This design was run with a modified .lib file in place of the original IHP SG13G2 PDK's. Gate delays, capacitances and power were changed (see the excerpt below), so these are not the results of the original IHP SG13G2. The PDK's .lef, .gds and wire RC files are unchanged.

**src/rtl/ad9826_sif_arbiter_if.sv**
```systemverilog
// Requester-side and serial-engine-side signals of the AD9826 serial-interface arbiter.
// master = arbiter, slave = requesters plus serial engine.
interface ad9826_sif_arbiter_if #(
  parameter int unsigned NREQ = 3
);
  logic [NREQ-1:0]   req_wr_in;
  logic [NREQ-1:0]   req_rd_in;
  logic [3*NREQ-1:0] req_addr_in;
  logic [9*NREQ-1:0] req_data_in;
  logic [NREQ-1:0]   req_done_o;
  logic [NREQ-1:0]   req_err_o;
  logic [8:0]        req_rd_data_o;
  logic [2:0]        owner_o;
  logic              busy_o;
  logic              si_wr_o;
  logic              si_rd_o;
  logic [2:0]        si_addr_o;
  logic [8:0]        si_wr_data_o;
  logic              si_ready_in;
  logic              si_done_in;
  logic [8:0]        si_rd_data_in;
  logic              si_rd_valid_in;

  modport master (
    input  req_wr_in, req_rd_in, req_addr_in, req_data_in,
           si_ready_in, si_done_in, si_rd_data_in, si_rd_valid_in,
    output req_done_o, req_err_o, req_rd_data_o, owner_o, busy_o,
           si_wr_o, si_rd_o, si_addr_o, si_wr_data_o
  );

  modport slave (
    output req_wr_in, req_rd_in, req_addr_in, req_data_in,
           si_ready_in, si_done_in, si_rd_data_in, si_rd_valid_in,
    input  req_done_o, req_err_o, req_rd_data_o, owner_o, busy_o,
           si_wr_o, si_rd_o, si_addr_o, si_wr_data_o
  );
endinterface

```
**src/rtl/ad9826_sif_arbiter.sv**
```systemverilog
// Round-robin arbiter sharing one AD9826 serial engine between NREQ register requesters,
// with a per-transaction watchdog that turns a stuck engine into an error pulse.
module ad9826_sif_arbiter #(
  parameter int unsigned NREQ    = 3,
  parameter int unsigned TIMEOUT = 4096
) (
  input logic                  clk,
  input logic                  rst_n,
  ad9826_sif_arbiter_if.master bus
);
  localparam int unsigned WDW = $clog2(TIMEOUT);

  typedef enum logic [1:0] {S_IDLE, S_ISSUE, S_WAIT, S_RESP} state_t;

  state_t          r_state, w_state_nx;
  logic [2:0]      r_ptr, w_ptr_nx;
  logic [2:0]      r_owner, w_owner_nx;
  logic [2:0]      r_addr, w_addr_nx;
  logic [8:0]      r_data, w_data_nx;
  logic            r_is_rd, w_is_rd_nx;
  logic [WDW-1:0]  r_wdog, w_wdog_nx;
  logic [NREQ-1:0] r_done, w_done_nx;
  logic [NREQ-1:0] r_err, w_err_nx;
  logic [8:0]      r_rd_data, w_rd_data_nx;
  logic            r_busy, w_busy_nx;
  logic            r_si_wr, w_si_wr_nx;
  logic            r_si_rd, w_si_rd_nx;

  logic [NREQ-1:0] w_pend;
  logic [NREQ-1:0] w_owner_oh;
  logic            w_found;
  logic [2:0]      w_gnt;
  logic            w_gnt_wr;
  logic [2:0]      w_gnt_addr;
  logic [8:0]      w_gnt_data;
  logic            w_complete;

  assign w_pend     = bus.req_wr_in | bus.req_rd_in;
  assign w_owner_oh = NREQ'(1) << r_owner;
  assign w_complete = r_is_rd ? bus.si_rd_valid_in : bus.si_done_in;

  // Round-robin pick: first pending index at/after r_ptr, else lowest pending overall.
  always_comb begin
    w_found    = 1'b0;
    w_gnt      = '0;
    w_gnt_wr   = 1'b0;
    w_gnt_addr = '0;
    w_gnt_data = '0;
    for (int unsigned i = 0; i < NREQ; i++) begin
      if (!w_found && w_pend[i] && (3'(i) >= r_ptr)) begin
        w_found    = 1'b1;
        w_gnt      = 3'(i);
        w_gnt_wr   = bus.req_wr_in[i];
        w_gnt_addr = bus.req_addr_in[3*i +: 3];
        w_gnt_data = bus.req_data_in[9*i +: 9];
      end
    end
    for (int unsigned i = 0; i < NREQ; i++) begin
      if (!w_found && w_pend[i]) begin
        w_found    = 1'b1;
        w_gnt      = 3'(i);
        w_gnt_wr   = bus.req_wr_in[i];
        w_gnt_addr = bus.req_addr_in[3*i +: 3];
        w_gnt_data = bus.req_data_in[9*i +: 9];
      end
    end
  end

  // Next-state and next-output logic; pulses default low so they last one cycle.
  always_comb begin
    w_state_nx   = r_state;
    w_ptr_nx     = r_ptr;
    w_owner_nx   = r_owner;
    w_addr_nx    = r_addr;
    w_data_nx    = r_data;
    w_is_rd_nx   = r_is_rd;
    w_wdog_nx    = r_wdog;
    w_done_nx    = '0;
    w_err_nx     = '0;
    w_rd_data_nx = r_rd_data;
    w_si_wr_nx   = 1'b0;
    w_si_rd_nx   = 1'b0;
    case (r_state)
      S_IDLE: begin
        if (w_found) begin
          w_owner_nx = w_gnt;
          w_addr_nx  = w_gnt_addr;
          w_data_nx  = w_gnt_data;
          w_is_rd_nx = !w_gnt_wr;
          w_ptr_nx   = (w_gnt == 3'(NREQ-1)) ? 3'd0 : w_gnt + 3'd1;
          w_state_nx = S_ISSUE;
        end
      end
      S_ISSUE: begin
        if (bus.si_ready_in) begin
          w_si_wr_nx = !r_is_rd;
          w_si_rd_nx = r_is_rd;
          w_wdog_nx  = '0;
          w_state_nx = S_WAIT;
        end
      end
      S_WAIT: begin
        // Completion outranks a watchdog expiry in the same cycle.
        if (w_complete) begin
          w_done_nx  = w_owner_oh;
          if (r_is_rd) w_rd_data_nx = bus.si_rd_data_in;
          w_state_nx = S_RESP;
        end else if (r_wdog == WDW'(TIMEOUT-1)) begin
          w_err_nx   = w_owner_oh;
          w_state_nx = S_RESP;
        end else begin
          w_wdog_nx  = r_wdog + 1'b1;
        end
      end
      S_RESP:  w_state_nx = S_IDLE;
      default: w_state_nx = S_IDLE;
    endcase
    w_busy_nx = (w_state_nx != S_IDLE);
  end

  always_ff @(posedge clk or negedge rst_n) begin
    if (!rst_n) begin
      r_state   <= S_IDLE;
      r_ptr     <= '0;
      r_owner   <= '0;
      r_addr    <= '0;
      r_data    <= '0;
      r_is_rd   <= 1'b0;
      r_wdog    <= '0;
      r_done    <= '0;
      r_err     <= '0;
      r_rd_data <= '0;
      r_busy    <= 1'b0;
      r_si_wr   <= 1'b0;
      r_si_rd   <= 1'b0;
    end else begin
      r_state   <= w_state_nx;
      r_ptr     <= w_ptr_nx;
      r_owner   <= w_owner_nx;
      r_addr    <= w_addr_nx;
      r_data    <= w_data_nx;
      r_is_rd   <= w_is_rd_nx;
      r_wdog    <= w_wdog_nx;
      r_done    <= w_done_nx;
      r_err     <= w_err_nx;
      r_rd_data <= w_rd_data_nx;
      r_busy    <= w_busy_nx;
      r_si_wr   <= w_si_wr_nx;
      r_si_rd   <= w_si_rd_nx;
    end
  end

  assign bus.req_done_o    = r_done;
  assign bus.req_err_o     = r_err;
  assign bus.req_rd_data_o = r_rd_data;
  assign bus.owner_o       = r_owner;
  assign bus.busy_o        = r_busy;
  assign bus.si_wr_o       = r_si_wr;
  assign bus.si_rd_o       = r_si_rd;
  assign bus.si_addr_o     = r_addr;
  assign bus.si_wr_data_o  = r_data;
endmodule

```
**src/flat_wrapper.sv**
```systemverilog
// flat-port wrapper written by rule: the top's interface ports become plain ports
module ad9826_sif_arbiter_flat 
#(
  parameter int unsigned NREQ    = 3,
  parameter int unsigned TIMEOUT = 4096
)
  (clk, rst_n, bus_req_wr_in, bus_req_rd_in, bus_req_addr_in, bus_req_data_in, bus_si_ready_in, bus_si_done_in, bus_si_rd_data_in, bus_si_rd_valid_in, bus_req_done_o, bus_req_err_o, bus_req_rd_data_o, bus_owner_o, bus_busy_o, bus_si_wr_o, bus_si_rd_o, bus_si_addr_o, bus_si_wr_data_o);
  ad9826_sif_arbiter_if #(.NREQ(NREQ)) bus_i ();
  input logic clk;
  input logic rst_n;
  input wire logic [$bits(bus_i.req_wr_in)-1:0] bus_req_wr_in;
  input wire logic [$bits(bus_i.req_rd_in)-1:0] bus_req_rd_in;
  input wire logic [$bits(bus_i.req_addr_in)-1:0] bus_req_addr_in;
  input wire logic [$bits(bus_i.req_data_in)-1:0] bus_req_data_in;
  input wire logic [$bits(bus_i.si_ready_in)-1:0] bus_si_ready_in;
  input wire logic [$bits(bus_i.si_done_in)-1:0] bus_si_done_in;
  input wire logic [$bits(bus_i.si_rd_data_in)-1:0] bus_si_rd_data_in;
  input wire logic [$bits(bus_i.si_rd_valid_in)-1:0] bus_si_rd_valid_in;
  output wire logic [$bits(bus_i.req_done_o)-1:0] bus_req_done_o;
  output wire logic [$bits(bus_i.req_err_o)-1:0] bus_req_err_o;
  output wire logic [$bits(bus_i.req_rd_data_o)-1:0] bus_req_rd_data_o;
  output wire logic [$bits(bus_i.owner_o)-1:0] bus_owner_o;
  output wire logic [$bits(bus_i.busy_o)-1:0] bus_busy_o;
  output wire logic [$bits(bus_i.si_wr_o)-1:0] bus_si_wr_o;
  output wire logic [$bits(bus_i.si_rd_o)-1:0] bus_si_rd_o;
  output wire logic [$bits(bus_i.si_addr_o)-1:0] bus_si_addr_o;
  output wire logic [$bits(bus_i.si_wr_data_o)-1:0] bus_si_wr_data_o;
  assign bus_i.req_wr_in = bus_req_wr_in;
  assign bus_i.req_rd_in = bus_req_rd_in;
  assign bus_i.req_addr_in = bus_req_addr_in;
  assign bus_i.req_data_in = bus_req_data_in;
  assign bus_i.si_ready_in = bus_si_ready_in;
  assign bus_i.si_done_in = bus_si_done_in;
  assign bus_i.si_rd_data_in = bus_si_rd_data_in;
  assign bus_i.si_rd_valid_in = bus_si_rd_valid_in;
  assign bus_req_done_o = bus_i.req_done_o;
  assign bus_req_err_o = bus_i.req_err_o;
  assign bus_req_rd_data_o = bus_i.req_rd_data_o;
  assign bus_owner_o = bus_i.owner_o;
  assign bus_busy_o = bus_i.busy_o;
  assign bus_si_wr_o = bus_i.si_wr_o;
  assign bus_si_rd_o = bus_i.si_rd_o;
  assign bus_si_addr_o = bus_i.si_addr_o;
  assign bus_si_wr_data_o = bus_i.si_wr_data_o;
  ad9826_sif_arbiter #(.NREQ(NREQ), .TIMEOUT(TIMEOUT)) u_core (.clk(clk), .rst_n(rst_n), .bus(bus_i));
endmodule
```
**config.mk**
```make
export PLATFORM = ihp-sg13g2
export DESIGN_NAME = ad9826_sif_arbiter_flat
export DESIGN_NICKNAME = d
export VERILOG_FILES = /design/src/rtl/ad9826_sif_arbiter_if.sv /design/src/rtl/ad9826_sif_arbiter.sv /design/src/flat_wrapper.sv
export SDC_FILE = /design/constraint.sdc
export NUM_CORES = 1
export LEC_CHECK = 0
export BUFFER_PORTS_ARGS = -buffer_cell sg13g2_buf_4
export CORE_MARGIN = 20
export CORE_UTILIZATION = 33
export CTS_BUF_LIST = sg13g2_buf_16
export CTS_CLUSTER_DIAMETER = 120
export DETAILED_ROUTE_END_ITERATION = 8
export LIB_FILES = /design/modified/sg13g2_stdcell_typ_1p20V_25C.lib
export PLACE_DENSITY = 0.6
export SYNTH_ARGS = -nofsm -noshare
export SYNTH_HDL_FRONTEND = slang
export SYNTH_SLANG_ARGS = --single-unit
export TNS_END_PERCENT = 1
```
**constraint.sdc**
```tcl
create_clock -name clk -period 4.25 [get_ports clk]
set_input_delay 0.2125 -clock clk [delete_from_list [all_inputs] [get_ports clk]]
set_output_delay 0.2125 -clock clk [all_outputs]
set_load 0.01 [all_outputs]
```
**ihp-sg13g2_excerpts/config.mk**
```make
# From ihp-sg13g2/config.mk (excerpt)
# The design's config.mk overrides what is set with ?=.
export DONT_USE_CELLS += \
sg13g2_lgcp_1 \
sg13g2_sighold \
sg13g2_slgcp_1 \
sg13g2_dfrbp_2
export CORE_MARGIN ?= 17.5
export PLACE_DENSITY ?= 0.65
export MIN_ROUTING_LAYER    ?= Metal2
export MAX_ROUTING_LAYER    ?= Metal5
```
**ihp-sg13g2_excerpts/tech.lef**
```lef
# From ihp-sg13g2/lef/sg13g2_tech.lef (excerpt)
LAYER Metal2
  TYPE ROUTING ;
  DIRECTION VERTICAL ;
  PITCH 0.48 ;
  WIDTH 0.20 ;
END Metal2
LAYER Metal3
  TYPE ROUTING ;
  DIRECTION HORIZONTAL ;
  PITCH 0.42 ;
  WIDTH 0.20 ;
END Metal3
LAYER Metal4
  TYPE ROUTING ;
  DIRECTION VERTICAL ;
  PITCH 0.48 ;
  WIDTH 0.20 ;
END Metal4
LAYER Metal5
  TYPE ROUTING ;
  DIRECTION HORIZONTAL ;
  PITCH 0.42 ;
  WIDTH 0.20 ;
END Metal5
# From ihp-sg13g2/lef/sg13g2_stdcell.lef (excerpt)
SITE CoreSite
  CLASS CORE ;
  SIZE 0.48 BY 3.78 ;
END CoreSite
```
**ihp-sg13g2_excerpts/setRC.tcl**
```tcl
# From ihp-sg13g2/setRC.tcl (excerpt)
# kohm/um and pF/um, for estimates until the routed wires are extracted.
set_layer_rc -layer Metal2 -resistance 2.53519E-03 -capacitance 1.69121E-04
set_layer_rc -layer Metal3 -resistance 1.54329E-03 -capacitance 1.82832E-04
set_layer_rc -layer Metal4 -resistance 6.31424E-04 -capacitance 1.66454E-04
set_layer_rc -layer Metal5 -resistance 6.84051E-04 -capacitance 8.57431E-05
set_wire_rc -signal -resistance 2.07259E-03 -capacitance 1.73072E-04
set_wire_rc -clock -resistance 2.48603E-03 -capacitance 1.44812E-04
```
**ihp-sg13g2_excerpts/modified/cells.lib**
```liberty
/* modified .lib: these are not the original PDK's values */
/* An excerpt, not the whole library; the values are the modified ones that the flow read. Cells:
   for some kinds of gate, the type with the most instances after synthesis of run 1. Some cells of
   the worst setup path after synthesis of run 1 are included. Delay tables are given for some arcs
   of that path, cut to the rows and columns near its slews and loads. Where several tables fit an
   arc's edges, the slowest sets its delay; tables that set no delay on this path are left out. The
   other tables are samples, cut to their first index points. Other cells, attributes and tables are
   omitted. */
/* /design/modified/sg13g2_stdcell_typ_1p20V_25C.lib (modified) */
library (sg13g2_stdcell_typ_1p20V_25C) {
  delay_model : table_lookup;
  capacitive_load_unit (1,pf);
  leakage_power_unit : "1pW";
  time_unit : "1ns";
  voltage_unit : "1V";
  input_threshold_pct_fall : 50;
  input_threshold_pct_rise : 50;
  nom_voltage : 1.2;
  output_threshold_pct_fall : 50;
  output_threshold_pct_rise : 50;
  slew_lower_threshold_pct_fall : 20;
  slew_lower_threshold_pct_rise : 20;
  slew_upper_threshold_pct_fall : 80;
  slew_upper_threshold_pct_rise : 80;
  power_lut_template (POWER_7x7ds1) {
    variable_1 : input_transition_time;
    variable_2 : total_output_net_capacitance;
  }
  lu_table_template (TIMING_DELAY_7x7ds1) {
    variable_1 : input_net_transition;
    variable_2 : total_output_net_capacitance;
  }
  power_lut_template (passive_POWER_7x1ds1) {
    variable_1 : input_transition_time;
  }
  cell (sg13g2_a221oi_1) {
    area : 14.5152;
    cell_leakage_power : 112.078;
    pin (Y) {
      direction : "output";
      function : "!((A1*A2)+(B1*B2)+C1)";
      max_capacitance : 0.3;
      timing () {
        related_pin : "A1";
        timing_sense : negative_unate;
        timing_type : combinational;
        cell_rise (TIMING_DELAY_7x7ds1) {
          index_1 ("0.0186, 0.0966, 0.174");
          index_2 ("0.001, 0.0234, 0.039");
          values ( \
            "0.164457, 0.473319, 0.685178", \
            "0.208111, 0.520212, 0.732598", \
            "0.238409, 0.55556, 0.768397" \
          );
        }
      }
      internal_power () {
        related_pin : "C1";
        rise_power (POWER_7x7ds1) {
          index_1 ("0.0186, 0.0966, 0.174");
          index_2 ("0.001, 0.0234");
          values ( \
            "0.00386995, 0.00419442", \
            "0.00372116, 0.00394626", \
            "0.00386093, 0.0039514" \
          );
        }
      }
    }
    pin (A1) {
      direction : "input";
      capacitance : 0.00255123;
    }
    pin (A2) {
      direction : "input";
      capacitance : 0.00258212;
    }
    pin (B1) {
      direction : "input";
      capacitance : 0.0025151;
    }
    pin (B2) {
      direction : "input";
      capacitance : 0.00259771;
    }
    pin (C1) {
      direction : "input";
      capacitance : 0.00245607;
    }
  }
  cell (sg13g2_and2_1) {
    area : 9.072;
    cell_leakage_power : 89.4465;
    pin (X) {
      direction : "output";
      function : "(A*B)";
      max_capacitance : 0.3;
    }
    pin (A) {
      direction : "input";
      capacitance : 0.00279682;
    }
    pin (B) {
      direction : "input";
      capacitance : 0.00278973;
    }
  }
  cell (sg13g2_and3_2) {
    area : 12.7008;
    pin (X) {
      direction : "output";
      function : "(A*B*C)";
      max_capacitance : 0.6;
      timing () {
        related_pin : "C";
        timing_sense : positive_unate;
        timing_type : combinational;
        cell_rise (TIMING_DELAY_7x7ds1) {
          index_1 ("0.174, 0.3294, 0.6408, 1.263");
          index_2 ("0.001, 0.0468");
          values ( \
            "0.202824, 0.305914", \
            "0.244004, 0.350976", \
            "0.306977, 0.420342", \
            "0.39348, 0.523165" \
          );
        }
      }
    }
    pin (A) {
      direction : "input";
      capacitance : 0.00280991;
    }
    pin (B) {
      direction : "input";
      capacitance : 0.00277636;
    }
    pin (C) {
      direction : "input";
      capacitance : 0.00278062;
    }
  }
  cell (sg13g2_buf_1) {
    area : 7.2576;
    cell_leakage_power : 57.3648;
    pin (X) {
      direction : "output";
      function : "A";
      max_capacitance : 0.3;
    }
    pin (A) {
      direction : "input";
      capacitance : 0.00239919;
    }
  }
  cell (sg13g2_buf_2) {
    area : 9.072;
    pin (X) {
      direction : "output";
      function : "A";
      max_capacitance : 0.6;
      timing () {
        related_pin : "A";
        timing_sense : positive_unate;
        timing_type : combinational;
        cell_rise (TIMING_DELAY_7x7ds1) {
          index_1 ("0.0186, 0.0966");
          index_2 ("0.001, 0.0468, 0.078");
          values ( \
            "0.101484, 0.228426, 0.30764", \
            "0.16925, 0.298149, 0.377276" \
          );
        }
      }
    }
    pin (A) {
      direction : "input";
      capacitance : 0.00277642;
    }
  }
  cell (sg13g2_dfrbpq_1) {
    area : 48.9888;
    cell_leakage_power : 193.996;
    pin (Q) {
      direction : "output";
      function : "IQ";
      max_capacitance : 0.3;
      timing () {
        related_pin : "CLK";
        timing_sense : non_unate;
        timing_type : rising_edge;
        cell_rise (TIMING_DELAY_7x7ds1) {
          index_1 ("0.0186, 0.0966, 0.174");
          index_2 ("0.001, 0.0234");
          values ( \
            "0.257915, 0.365567", \
            "0.319907, 0.428508", \
            "0.362261, 0.470662" \
          );
        }
      }
    }
    pin (CLK) {
      direction : "input";
      capacitance : 0.00224344;
      internal_power () {
        rise_power (passive_POWER_7x1ds1) {
          index_1 ("0.0186, 0.0966, 0.174");
          values ( \
            "0.00817463, 0.00788877, 0.00790831" \
          );
        }
      }
    }
    pin (D) {
      direction : "input";
      capacitance : 0.00114989;
    }
    pin (RESET_B) {
      direction : "input";
      capacitance : 0.00412019;
    }
    ff (IQ,IQN) {
      clear : "RESET_B'";
      clocked_on : "CLK";
      next_state : "D";
    }
  }
  cell (sg13g2_inv_1) {
    area : 5.4432;
    cell_leakage_power : 39.062;
    pin (Y) {
      direction : "output";
      function : "!(A)";
      max_capacitance : 0.3;
      timing () {
        related_pin : "A";
        timing_sense : negative_unate;
        timing_type : combinational;
        cell_rise (TIMING_DELAY_7x7ds1) {
          index_1 ("0.0186, 0.0966, 0.174");
          index_2 ("0.001, 0.0234, 0.039");
          values ( \
            "0.0273511, 0.112913, 0.170422", \
            "0.0529784, 0.169414, 0.229215", \
            "0.0657809, 0.21417, 0.280945" \
          );
        }
      }
    }
    pin (A) {
      direction : "input";
      capacitance : 0.00252336;
    }
  }
  cell (sg13g2_mux2_1) {
    area : 18.144;
    cell_leakage_power : 179.827;
    pin (X) {
      direction : "output";
      function : "(!S*A0)+(S*A1)";
      max_capacitance : 0.3;
      timing () {
        related_pin : "S";
        timing_sense : negative_unate;
        timing_type : combinational;
        when : "(A0 * !A1)";
        cell_fall (TIMING_DELAY_7x7ds1) {
          index_1 ("0.174, 0.3294");
          index_2 ("0.001, 0.0234");
          values ( \
            "0.33435, 0.448335", \
            "0.387143, 0.50129" \
          );
        }
      }
    }
    pin (A0) {
      direction : "input";
      capacitance : 0.00342008;
    }
    pin (A1) {
      direction : "input";
      capacitance : 0.00354807;
    }
    pin (S) {
      direction : "input";
      capacitance : 0.00621188;
    }
  }
  cell (sg13g2_nand2_1) {
    area : 7.2576;
    cell_leakage_power : 39.8103;
    pin (Y) {
      direction : "output";
      function : "!(A*B)";
      max_capacitance : 0.3;
      timing () {
        related_pin : "A";
        timing_sense : negative_unate;
        timing_type : combinational;
        cell_rise (TIMING_DELAY_7x7ds1) {
          index_1 ("0.0186, 0.0966");
          index_2 ("0.001, 0.0234, 0.039");
          values ( \
            "0.0336226, 0.128553, 0.192542", \
            "0.0646843, 0.191679, 0.257951" \
          );
        }
      }
    }
    pin (A) {
      direction : "input";
      capacitance : 0.00242418;
    }
    pin (B) {
      direction : "input";
      capacitance : 0.00250162;
    }
  }
  cell (sg13g2_nor2_1) {
    area : 7.2576;
    cell_leakage_power : 54.7295;
    pin (Y) {
      direction : "output";
      function : "!(A+B)";
      max_capacitance : 0.3;
    }
    pin (A) {
      direction : "input";
      capacitance : 0.00301027;
    }
    pin (B) {
      direction : "input";
      capacitance : 0.00288987;
    }
  }
  cell (sg13g2_nor2b_1) {
    area : 9.072;
    pin (Y) {
      direction : "output";
      function : "!(A+!B_N)";
      max_capacitance : 0.3;
      timing () {
        related_pin : "B_N";
        timing_sense : positive_unate;
        timing_type : combinational;
        cell_rise (TIMING_DELAY_7x7ds1) {
          index_1 ("0.0186, 0.0966, 0.174, 0.3294");
          index_2 ("0.001, 0.0234");
          values ( \
            "0.120776, 0.341374", \
            "0.177121, 0.398135", \
            "0.213342, 0.43466", \
            "0.264869, 0.487524" \
          );
        }
      }
    }
    pin (A) {
      direction : "input";
      capacitance : 0.00289425;
    }
    pin (B_N) {
      direction : "input";
      capacitance : 0.00224327;
    }
  }
  cell (sg13g2_o21ai_1) {
    area : 9.072;
    cell_leakage_power : 55.7216;
    pin (Y) {
      direction : "output";
      function : "!((A1+A2)*B1)";
      max_capacitance : 0.3;
      timing () {
        related_pin : "A1";
        timing_sense : negative_unate;
        timing_type : combinational;
        cell_rise (TIMING_DELAY_7x7ds1) {
          index_1 ("0.0186, 0.0966");
          index_2 ("0.001, 0.0234");
          values ( \
            "0.12633, 0.422655", \
            "0.180208, 0.4839" \
          );
        }
      }
      internal_power () {
        related_pin : "B1";
        rise_power (POWER_7x7ds1) {
          index_1 ("0.0186, 0.0966");
          index_2 ("0.001, 0.0234, 0.039");
          values ( \
            "0.00177792, 0.00231708, 0.00230907", \
            "0.00161691, 0.00206929, 0.0021102" \
          );
        }
      }
    }
    pin (A1) {
      direction : "input";
      capacitance : 0.00273096;
    }
    pin (A2) {
      direction : "input";
      capacitance : 0.00270589;
    }
    pin (B1) {
      direction : "input";
      capacitance : 0.0025998;
    }
  }
  cell (sg13g2_or2_1) {
    area : 9.072;
    cell_leakage_power : 64.3412;
    pin (X) {
      direction : "output";
      function : "(A+B)";
      max_capacitance : 0.3;
      timing () {
        related_pin : "A";
        timing_sense : positive_unate;
        timing_type : combinational;
        cell_rise (TIMING_DELAY_7x7ds1) {
          index_1 ("0.0186, 0.0966");
          index_2 ("0.001, 0.0234, 0.039");
          values ( \
            "0.0930051, 0.201863, 0.273527", \
            "0.154325, 0.264046, 0.335798" \
          );
        }
      }
    }
    pin (A) {
      direction : "input";
      capacitance : 0.00251812;
    }
    pin (B) {
      direction : "input";
      capacitance : 0.00234306;
    }
  }
  cell (sg13g2_tielo) {
    area : 7.2576;
    cell_leakage_power : 39.9151;
    pin (L_LO) {
      direction : "output";
      function : "0";
    }
  }
  cell (sg13g2_xnor2_1) {
    area : 14.5152;
    cell_leakage_power : 74.0115;
    pin (Y) {
      direction : "output";
      function : "!(A^B)";
      max_capacitance : 0.3;
      timing () {
        related_pin : "A";
        timing_sense : non_unate;
        timing_type : combinational;
        cell_rise (TIMING_DELAY_7x7ds1) {
          index_1 ("0.0186, 0.0966, 0.174");
          index_2 ("0.001, 0.0234, 0.039");
          values ( \
            "0.0565719, 0.193872, 0.287401", \
            "0.0852153, 0.227326, 0.321234", \
            "0.103009, 0.256222, 0.350941" \
          );
        }
      }
    }
    pin (A) {
      direction : "input";
      capacitance : 0.0047223;
    }
    pin (B) {
      direction : "input";
      capacitance : 0.00427418;
    }
  }
}
```
# results with the modified .lib
After elaboration in Yosys (flattened, before gate mapping)
Index checks and enable logic that the tools add are counted.

Register bits after elaboration: 51. Output and inout port bits: 33. Logic and storage cells: 98.

$add $sub $neg: 2. Order comparisons: 3. Equal/unequal tests: 8. Shift-type cells: 1. Mux-type cells: 49. Bitwise logic cells: 1. Reduce and logical (&&, ||, !) cells: 21.

Operators by type and width (count): $mux 9 (6); $mux 12 (3); $mux 3 (12); $pmux 12 s2 (1); $mux 1 (18); $mux 2 (8); $add 12x1->12 const B (1); $eq 12x12->1 const B (1); $logic_and 1x1->1 (8); $pmux 2 s4 (1); $logic_not 1->1 (7); $eq 2x2->1 const B (3); $ge 1x3->1 const A (2); $ne 2x2->1 const B (3); $reduce_and 4->1 (1); $reduce_bool 2->1 (2); $add 2x1->3 const B (1); $ge 2x3->1 const A (1); $or 3x3->3 (1); $reduce_and 3->1 (1); $shl 1x3->3 const A (1); $eq 2x1->1 const B (1); $logic_not 2->1 (1); $reduce_and 2->1 (1).

Logic depth before layout (Yosys ltp)
Gate-level depths: netlist of run 1.

Depth in word-level cells: 23. Mapped depth: 6. Gate-level depth less buffers: 4.

Least setup slack after synthesis of run 1
OpenSTA, ideal clock, no wires.

Kind: register to register. From: register u_core.r_state[1]. To: register u_core.r_rd_data[0], in the netlist u_core.bus.req_rd_data_o[0]. Data arrival time: 1.615 ns. Required time: 4.035 ns. Slack: 2.420 ns. Cell stages (with the launch flop): 5. Path through: dfrbpq_1 nor2b_1 and3_2 buf_2 mux2_1.

Cells in the longest elaborated chain, start to end: 2.

RTL lines: start: declaration (RTL line ad9826_sif_arbiter.sv:15) `state_t r_state, w_state_nx;`; start signal: assignment (RTL line ad9826_sif_arbiter.sv:137) `r_state <= w_state_nx;`; $eq 2x2->1 (RTL line ad9826_sif_arbiter.sv:83) `case (r_state)`; $reduce_and 3->1 (no line); end signal: assignment (RTL line ad9826_sif_arbiter.sv:146) `r_rd_data <= w_rd_data_nx;`; end: declaration (RTL line ad9826_sif_arbiter.sv:24) `logic [8:0] r_rd_data, w_rd_data_nx;`.

Every way passes these cells. A chain may end at the register's enable or synchronous reset.

The excerpt's cells in the synthesized netlist of run 1
Cells by type: dfrbpq_1 (count 48, total area 2351.5 um2); o21ai_1 (count 44, total area 399.2 um2); a221oi_1 (count 25, total area 362.9 um2); nand2_1 (count 21, total area 152.4 um2); nor2_1 (count 19, total area 137.9 um2); buf_1 (count 17, total area 123.4 um2); inv_1 (count 13, total area 70.8 um2); mux2_1 (count 11, total area 199.6 um2); or2_1 (count 8, total area 72.6 um2); buf_2 (count 6, total area 54.4 um2); nor2b_1 (count 5, total area 45.4 um2); and2_1 (count 4, total area 36.3 um2); xnor2_1 (count 1, total area 14.5 um2); and3_2 (count 1, total area 12.7 um2); tielo (count 1, total area 7.3 um2); types not in the excerpt (14) (count 82, total area 850.6 um2); total (count 306, total area 4891.2 um2).

Worst setup path after synthesis of run 1, arc by arc
OpenSTA, ideal clock, no wires.

Kind: register to register. Launch clock arrival: 0.0000 ns.

Arc by arc: dfrbpq_1 (pins CLK->Q, edges rise->rise, input transition 0.0000 ns, fanout 8, load 0.0204 pF, arc delay 0.3360 ns, arrival at the output 0.3360 ns); nor2b_1 (pins B_N->Y, edges rise->rise, input transition 0.1510 ns, fanout 8, load 0.0213 pF, arc delay 0.4027 ns, arrival at the output 0.7388 ns); and3_2 (pins C->X, edges rise->rise, input transition 0.3310 ns, fanout 1, load 0.0028 pF, arc delay 0.2486 ns, arrival at the output 0.9873 ns); buf_2 (pins A->X, edges rise->rise, input transition 0.0444 ns, fanout 9, load 0.0564 pF, arc delay 0.2759 ns, arrival at the output 1.2632 ns); mux2_1 (pins S->X, edges rise->fall, input transition 0.2238 ns, fanout 1, load 0.0012 pF, arc delay 0.3521 ns, arrival at the output 1.6153 ns).

Data arrival time: 1.6153 ns. Required time: 4.0354 ns. Slack: 2.4201 ns.

# results with the modified .lib
==> flow_metrics.tcl, run 1 <==
set metrics [dict create \
    ant_nets 0 \
    yosysWarnings 1 \
    rsz0062_at_grt "false" \
    hold_viol 0 \
    ys_seq_elements 48 \
    clock-root-buffer "buf_16" \
    clock.fmax_mhz 390 \
    muxShareOfSynthArea_pct 4.08 \
    numCtsBuffers 9 \
    wire_per_inst_um 28.9 \
    final_nets 467 \
    grt_usage_pct 6.18 \
    top_usage_layer "Metal2" \
    synth_ff_type "dfrbpq_1" \
    clk_latency_ns 0.33 \
    grt_max_degree 9 \
    p_leak_nw 344 \
    cts_tree "built" \
    placement_rows 31 \
    routed_wl_um 11800 \
    dr.pass1.iters 4 \
    grt_use_metal4_pct 0 \
    ff2ff_path_depth 6 \
    grt.metal2_usage_pct 16.3 \
    cts_num_sinks 48 \
    endpoint "u_core.bus.si_addr_o[1]" \
    dp_hpwl_um 9750 \
    relSlewSlack_pct 74.0 \
    endpoint_kind "register" \
    reg2reg_from "u_core.bus.owner_o[0]" \
    grt_pass1_wl_um 18200 \
    cts_setup_buffers 0 \
    gr-total-overflow 0 \
    gp_congestion 0.487 \
    worstMarginPinSlew_ns 0.653 \
    grt_pass1_vias 2691 \
    final_util_pct 46.3 \
    hp-class "primary input to asynchronous set/reset pin" \
    metal3_usage_pct 9.27 \
    core_um2 14200 \
    r2r_slack_ns 1.69 \
    cp-start-kind "register" \
    die_x_um 162 \
    hold_buffers 0 \
    design_area_um2 6600 \
    htree_levels 3 \
    synth_comb_area_leader "compound AO/OA/AOI/OAI gates" \
    power_density_nw_per_um2 240 \
    critPathArrivalTime_ns 2.64 \
    syn-instance-count 306 \
    antenna_found_initial 0 \
    syn_area_um2 4890 \
    synth_xor_area_share_pct 0.594 \
    max_cap_viol_count 0 \
    placed_cell_area_um2 6190 \
    postCtsResizedCells 0 \
    path_clk_slew_ns 0.04 \
    critPathLaunch "u_core.bus.owner_o[0]" \
    synth_nets 362 \
    tap_cells 0 \
    rr_endpoint "u_core.bus.si_addr_o[1]" \
    dr.first_iter.drc_count 231 \
    period_share_pct 60.3 \
    ir_drop_v 0.00352 \
    required_ns 4.33 \
    layout-drive-gt1-share_pct 23.7 \
    synth_compound_gate_area_share_pct 22.5 \
    fin_ws_ns 1.69 \
    die_h_um 162 \
    drv_slew 0 \
    ys_seq_area_share_pct 48.1 \
    num_antenna_cells 0 \
    crit_fanout 7 \
    dr_total_vias 2586 \
    synth-simple-area-share_pct 19.3 \
    status "completed" \
    n_fill_cell 851 \
    setup_violations 0 \
    io_buffers 87 \
    initial_utilization_pct 34.4 \
    final.setup_skew_ns 0.00221 \
    drcViolationCount 0 \
    ioPinCount 89 \
    fin_crit_ns 2.56 \
    drv_fanout 0 \
    crit_type "register to register" \
    ys_types 29 \
    syn2layout_area_growth_pct 34.8 \
    fin_setup_tns_ns 0 \
    clockBufferDepth 2 \
    synth.avg_cell_area_um2 16.0 \
    dp_slack_ns 1.60 \
    routed_via_density 6.32 \
    dieArea_um2 26200 \
]
==> through the flow <==
stage          cells  hold slack, ns  total power, W
2_1_floorplan    306           0.373        0.000978
3_3_place_gp     400           0.487         0.00121
6_report         409           0.189         0.00158
4_1_cts          409           0.168         0.00160
3_5_place_dp     400           0.490         0.00122
5_1_grt          409           0.166         0.00168
==> placed cells by master, fill, tap and decap left out, types with 8 or more instances in the layout <==
cell type / instances
a21oi_1: 21
a221oi_1: 25
nor2_1: 19
mux2_1: 11
dfrbpq_1: 48
inv_1: 13
buf_4: 87
o21ai_1: 44
a22oi_1: 10
buf_1: 31
nand3_1: 13
or2_1: 8
buf_16: 9
nand2_1: 21
==> cells in the mapped netlist, types with 7 or more instances <==
master     n  area (µm²)
a21oi_1   21         191
a221oi_1  25         363
a22oi_1   10         108
buf_1     17         123
dfrbpq_1  48        2350
inv_1     13        70.8
mux2_1    11         200
nand2_1   21         152
nand3_1   13         118
nand4_1    7        76.2
nor2_1    19         138
o21ai_1   44         399
or2_1      8        72.6
==> worst max-delay path: stages (launching register included) <==
cell      delay (ns)
dfrbpq_1        0.39
buf_1           0.34
nor2b_1         0.12
a221oi_1        0.62
buf_1           0.44
a221oi_1        0.20
o21ai_1         0.21
==> kinds of logic (layout without fill, tap and decap cells) <==
kind of cell,count (synthesis),after routing
AOI/OAI and AO/OA,103,103
xor gates and xnor gates,2,2
buffers and inverters,37,140
DFF,48,48
muxes,11,11
other,1,1
and+or+nand+nor,104,104
==> where the power goes <==
group / total [W] / internal [W] / switching (W)
Sequential: 0.000701 / 0.000620 / 0.0000812
Combinational: 0.000510 / 0.000240 / 0.000271
Clock: 0.000372 / 0.000247 / 0.000125
==> final cells by class <==
| cell class | count | area (µm²) | area share, % |
|---|---|---|---|
| flip-flops and latches | 48 | 2350 | 35.7 |
| clock buffers | 9 | 408 | 6.19 |
| tie cells | 1 | 7.26 | 0.110 |
| multi-input cells | 220 | 2270 | 34.4 |
| inverters | 13 | 70.8 | 1.07 |
| repair buffers | 118 | 1490 | 22.6 |
==> layer usage <==
layer	routed length, µm	part of all wire (%)
Metal3	4690	40
Metal5	0	0
Metal4	128	1.1
Metal2	7010	59
==> flip-flops by register name (all words and copies together), names as in the netlist <==
| register | flops |
|---|---|
| u_core.bus.si_wr_data_o | 9 |
| u_core.bus.req_rd_data_o | 9 |
| u_core.bus.owner_o | 2 |
| u_core.r_state | 2 |
| u_core.bus.busy_o | 1 |
| u_core.bus.si_addr_o | 3 |
| u_core.bus.req_err_o | 3 |
| u_core.bus.req_done_o | 3 |
| u_core.r_wdog | 12 |
| u_core.bus.si_wr_o | 1 |
| u_core.bus.si_rd_o | 1 |
| u_core.r_is_rd | 1 |
| u_core.r_ptr | 1 |
==> how the worst min path moves through the flow <==
| stage | endpoint | depth (start not counted) | slack [ns] |
|---|---|---|---|
| 5_1_grt | u_core.r_wdog[0] | 1 | 0.17 |
| 2_1_floorplan | u_core.bus.busy_o | 0 | 0.37 |
| 4_1_cts | u_core.r_wdog[0] | 1 | 0.17 |
| 3_5_place_dp | u_core.bus.si_wr_data_o[0] | 2 | 0.49 |
| 3_3_place_gp | u_core.bus.si_wr_data_o[6] | 2 | 0.49 |
| 6_report | u_core.r_wdog[0] | 1 | 0.19 |
(Power assumes the default switching activity.)
==> inputs of run 2 (changes only) <==
==> constraint.sdc (replaced) <==
create_clock -name clk -period 2.7 [get_ports clk]
set_input_delay 0.135 -clock clk [delete_from_list [all_inputs] [get_ports clk]]
set_output_delay 0.135 -clock clk [all_outputs]
set_load 0.01 [all_outputs]
# results with the modified .lib
==> flow_metrics.tcl, run 2 (same netlist as run 1, synthesis figures left out) <==
set metrics [dict create \
    setup_violations 0 \
    layout-drive-gt1-share_pct 23.3 \
    final_nets 474 \
    clockBufferDepth 2 \
    drv_slew 0 \
    min_from "bus_si_rd_data_in[0]" \
    whs_path_depth 2 \
    rsz0062_at_grt "false" \
    switching_share_pct 30.2 \
    dieArea_um2 26200 \
    clk_latency_ns 0.33 \
    period_share_pct 85.2 \
    numCtsBuffers 9 \
    ant_nets 0 \
    cp-start-kind "register" \
    clock-root-buffer "buf_16" \
    fin_crit_ns 2.30 \
    routed_via_density 6.26 \
    cts_setup_buffers 0 \
    wire_per_inst_um 28.3 \
    grt_max_degree 9 \
    hp-class "primary input to register" \
    grt_pass1_wl_um 18100 \
    io_buffers 87 \
    antenna_found_initial 0 \
    num_antenna_cells 0 \
    power_density_nw_per_um2 376 \
    layout_commonest_cell "buf_4" \
    die_x_um 162 \
    postCtsResizedCells 0 \
    critPathLaunch "u_core.bus.owner_o[0]" \
    ioPinCount 89 \
    reg2reg_from "u_core.bus.owner_o[0]" \
    dr_total_vias 2603 \
    hold_viol 0 \
    drv_fanout 0 \
    placement_rows 31 \
    dp_slack_ns 0.451 \
    grt_pass1_vias 2681 \
    max_cap_viol_count 0 \
    crit_type "register to register" \
    ff2ff_path_depth 5 \
    fin_ws_ns 0.400 \
    status "completed" \
    crit_fanout 8 \
    fin_setup_tns_ns 0 \
    ir_drop_v 0.00943 \
    routed_wl_um 11800 \
    layout_common_cells "buf_4 (87), dfrbpq_1 (48), o21ai_1 (44)" \
    gp_congestion 0.484 \
    largest_reg_flops 12 \
    p_sw_w 0.000756 \
    initial_utilization_pct 34.4 \
    syn2layout_area_growth_pct 35.9 \
    dp_hpwl_um 9920 \
    htree_levels 3 \
    critPathArrivalTime_ns 2.36 \
    required_ns 2.76 \
    clock.fmax_mhz 435 \
    power_frac_comb_pct 32.2 \
    p_leak_nw 340 \
    hold_buffers 0 \
    placed_cell_area_um2 6240 \
    relSlewSlack_pct 82.4 \
    worstMarginPinSlew_ns 0.442 \
    dr.first_iter.drc_count 242 \
    endpoint_kind "register" \
    final.setup_skew_ns 0.00393 \
    path_clk_slew_ns 0.04 \
    cts_num_sinks 48 \
    drcViolationCount 0 \
    design_area_um2 6650 \
    power_frac_seq_pct 44.1 \
    internal_power_w 0.00174 \
    pwr-share-clk_pct 23.7 \
    tap_cells 0 \
    cts_tree "built" \
    dr.pass1.iters 4 \
    r2r_slack_ns 0.40 \
    grt_usage_pct 6.22 \
    largest_register "u_core.r_wdog" \
    core_um2 14200 \
    gr-total-overflow 0 \
    final_util_pct 46.7 \
    die_h_um 162 \
]
==> run 2: worst max-delay path: stages (launching register included) <==
cell	delay, ns
dfrbpq_1	0.41
nor2b_1	0.22
a22oi_1	0.40
buf_1	0.43
a221oi_1	0.29
o21ai_1	0.27
==> run 2: final cells by class <==
cell class	count	area [µm²]
clock buffer	9	408
fill	852	7580
inverter	13	70.8
multi-input combinational	220	2270
sequential	48	2350
tie	1	7.26
timing repair buffer	125	1540
==> run 2: power by group through the flow <==
stage	Sequential, W	Combinational (W)	Clock [W]
after floorplan	0.00111	0.000432	0
after global placement	0.00111	0.000807	0
after detailed placement	0.00112	0.000814	0
after CTS	0.00111	0.000814	0.000601
after global routing	0.00113	0.000898	0.000633
final	0.00110	0.000805	0.000592
==> run 2: final timing paths <==
kind,endpoint
worst max-delay path,u_core.bus.si_wr_data_o[8]
worst min-delay path,u_core.bus.req_rd_data_o[0]
worst max register to register,u_core.bus.si_wr_data_o[8]
worst min register to register,u_core.bus.si_addr_o[0]
max in group asynchronous,u_core.bus.si_addr_o[2]
min in group asynchronous,u_core.r_wdog[7]
==> run 2: metrics by stage <==
step	instances	total power [W]	hold slack [ns]
final	416	0.00250	0.149
after global routing	416	0.00266	0.135
after CTS	416	0.00252	0.126
after detailed placement	407	0.00193	0.492
after global placement	407	0.00192	0.493
after floorplan	306	0.00154	0.295
==> run 2: layer usage <==
metal | GRT usage (%) | routed length, µm
Metal2 | 16.9 | 6790
Metal3 | 8.90 | 4680
Metal4 | 0 | 314
Metal5 | 0 | 0
==> inputs of run 3 (changes only) <==
--- a/config.mk
+++ b/config.mk
@@ -7,12 +7,12 @@
 export LEC_CHECK = 0
 export BUFFER_PORTS_ARGS = -buffer_cell sg13g2_buf_4
 export CORE_MARGIN = 20
-export CORE_UTILIZATION = 33
+export CORE_UTILIZATION = 45
 export CTS_BUF_LIST = sg13g2_buf_16
 export CTS_CLUSTER_DIAMETER = 120
 export DETAILED_ROUTE_END_ITERATION = 8
 export LIB_FILES = /design/modified/sg13g2_stdcell_typ_1p20V_25C.lib
-export PLACE_DENSITY = 0.6
+export PLACE_DENSITY = 0.76
 export SYNTH_ARGS = -nofsm -noshare
 export SYNTH_HDL_FRONTEND = slang
 export SYNTH_SLANG_ARGS = --single-unit
# results with the modified .lib
==> flow_metrics.tcl, run 3 (same netlist as run 1, synthesis figures left out) <==
set metrics [dict create \
    status "completed" \
    cp-start-kind "register" \
    numCtsBuffers 9 \
    clk_latency_ns 0.33 \
    postCtsResizedCells 0 \
    dp_hpwl_um 9790 \
    hold_buffers 0 \
    wire_per_inst_um 28.5 \
    placement_rows 26 \
    slowest_delay_ns 0.46 \
    setup_violations 0 \
    dr.first_iter.drc_count 232 \
    grt_pass1_wl_um 18100 \
    relSlewSlack_pct 80.0 \
    crit_fanout 5 \
    rr_endpoint "u_core.r_wdog[4]" \
    ff2ff_path_depth 5 \
    clock-root-buffer "buf_16" \
    ioPinCount 89 \
    r2r_slack_ns 0.28 \
    final_util_pct 65.1 \
    final.setup_skew_ns 0.00407 \
    n_fill_cell 521 \
    grt_usage_pct 7.78 \
    syn2layout_area_growth_pct 35.6 \
    hold_viol 0 \
    path_clk_slew_ns 0.04 \
    hold_end "u_core.bus.req_rd_data_o[4]" \
    clock.fmax_mhz 413 \
    place_inst 405 \
    critPathArrivalTime_ns 2.49 \
    initial_utilization_pct 48.0 \
    rsz0062_at_grt "false" \
    die_h_um 144 \
    dr.pass1.iters 4 \
    whs_path_depth 2 \
    fin_crit_ns 2.42 \
    clockBufferDepth 2 \
    final_nets 472 \
    core_um2 10200 \
    tap_cells 0 \
    worstMarginPinSlew_ns 0.502 \
    cts_tree "built" \
    hp-class "primary input to register" \
    gr-total-overflow 0 \
    min_from "bus_si_rd_data_in[4]" \
    die_x_um 144 \
    layout-drive-gt1-share_pct 23.7 \
    largest_reg_flops 12 \
    htree_levels 3 \
    required_ns 2.77 \
    layout_commonest_cell "buf_4" \
    grt_pass1_vias 2638 \
    fin_setup_tns_ns 0 \
    grt_max_degree 9 \
    ant_nets 0 \
    endpoint_kind "register" \
    power_density_nw_per_um2 377 \
    gp_congestion 0.527 \
    cts_setup_buffers 0 \
    drv_slew 0 \
    drcViolationCount 0 \
    worstPathCellList "nand4_1, nor4_1, a22oi_1, buf_1, o21ai_1" \
    routed_via_density 6.51 \
    reg2reg_from "u_core.r_wdog[7]" \
    num_antenna_cells 0 \
    max_cap_viol_count 0 \
    io_buffers 87 \
    routed_wl_um 11800 \
    drv_fanout 0 \
    dieArea_um2 20800 \
    dr_total_vias 2695 \
    cts_num_sinks 48 \
    antenna_found_initial 0 \
    cp_slowest_cell "nor4_1" \
    period_share_pct 89.7 \
    crit_type "register to register" \
    critPathTopFamily "simple AND/OR/NAND/NOR gates" \
    layout_common_cells "buf_4 (87), dfrbpq_1 (48), o21ai_1 (44)" \
    largest_register "u_core.r_wdog" \
    power_w 0.00250 \
    ir_drop_v 0.00410 \
    finalNonFillerCells 414 \
    crit_buf_inv 1 \
    p_leak_nw 168 \
]
run 3: power breakdown:
part | switching (W) | internal (W) | total, W
Sequential | 0.000134 | 0.000976 | 0.00111
Combinational | 0.000431 | 0.000379 | 0.000810
Clock | 0.000190 | 0.000389 | 0.000579
run 3: worst max-delay path by stage:
stage,cells after the start,start,to
3_3_place_gp,5,u_core.r_state[0],u_core.bus.req_err_o[0]
5_1_grt,5,u_core.r_state[1],u_core.r_wdog[4]
4_1_cts,5,u_core.r_state[1],u_core.bus.req_err_o[0]
3_5_place_dp,5,u_core.r_wdog[7],u_core.r_wdog[4]
6_report,5,u_core.r_wdog[7],u_core.r_wdog[4]
2_1_floorplan,4,u_core.r_state[1],u_core.bus.req_rd_data_o[0]
run 3: worst reg2reg max path, stage delays in order (launching register included):
cell      delay [ns]
dfrbpq_1        0.38
nand4_1         0.33
nor4_1          0.46
a22oi_1         0.43
buf_1           0.34
o21ai_1         0.23
run 3: final cells by class:
type / instances / area [µm²] / area share, %
Sequential cell: 48 / 2350 / 35.4
Inverter: 13 / 70.8 / 1.07
Timing Repair Buffer: 123 / 1530 / 23.0
Clock buffer: 9 / 408 / 6.15
Multi-Input combinational cell: 220 / 2270 / 34.2
Tie cell: 1 / 7.26 / 0.109
run 3: metal layers:
metal	track usage (%)	wire (µm)
Metal5	0	3
Metal4	0	343
Metal3	10.7	4570
Metal2	21.8	6900
run 3: stage by stage:
stage | instance area, µm² | setup WS [ns] | hold WS (ns)
after detailed placement | 6230 | 0.350 | 0.489
after global routing | 6630 | 0.108 | 0.135
final | 6630 | 0.279 | 0.149
after floorplan | 4890 | 0.870 | 0.295
after global placement | 6230 | 0.350 | 0.482
after CTS | 6630 | 0.315 | 0.126
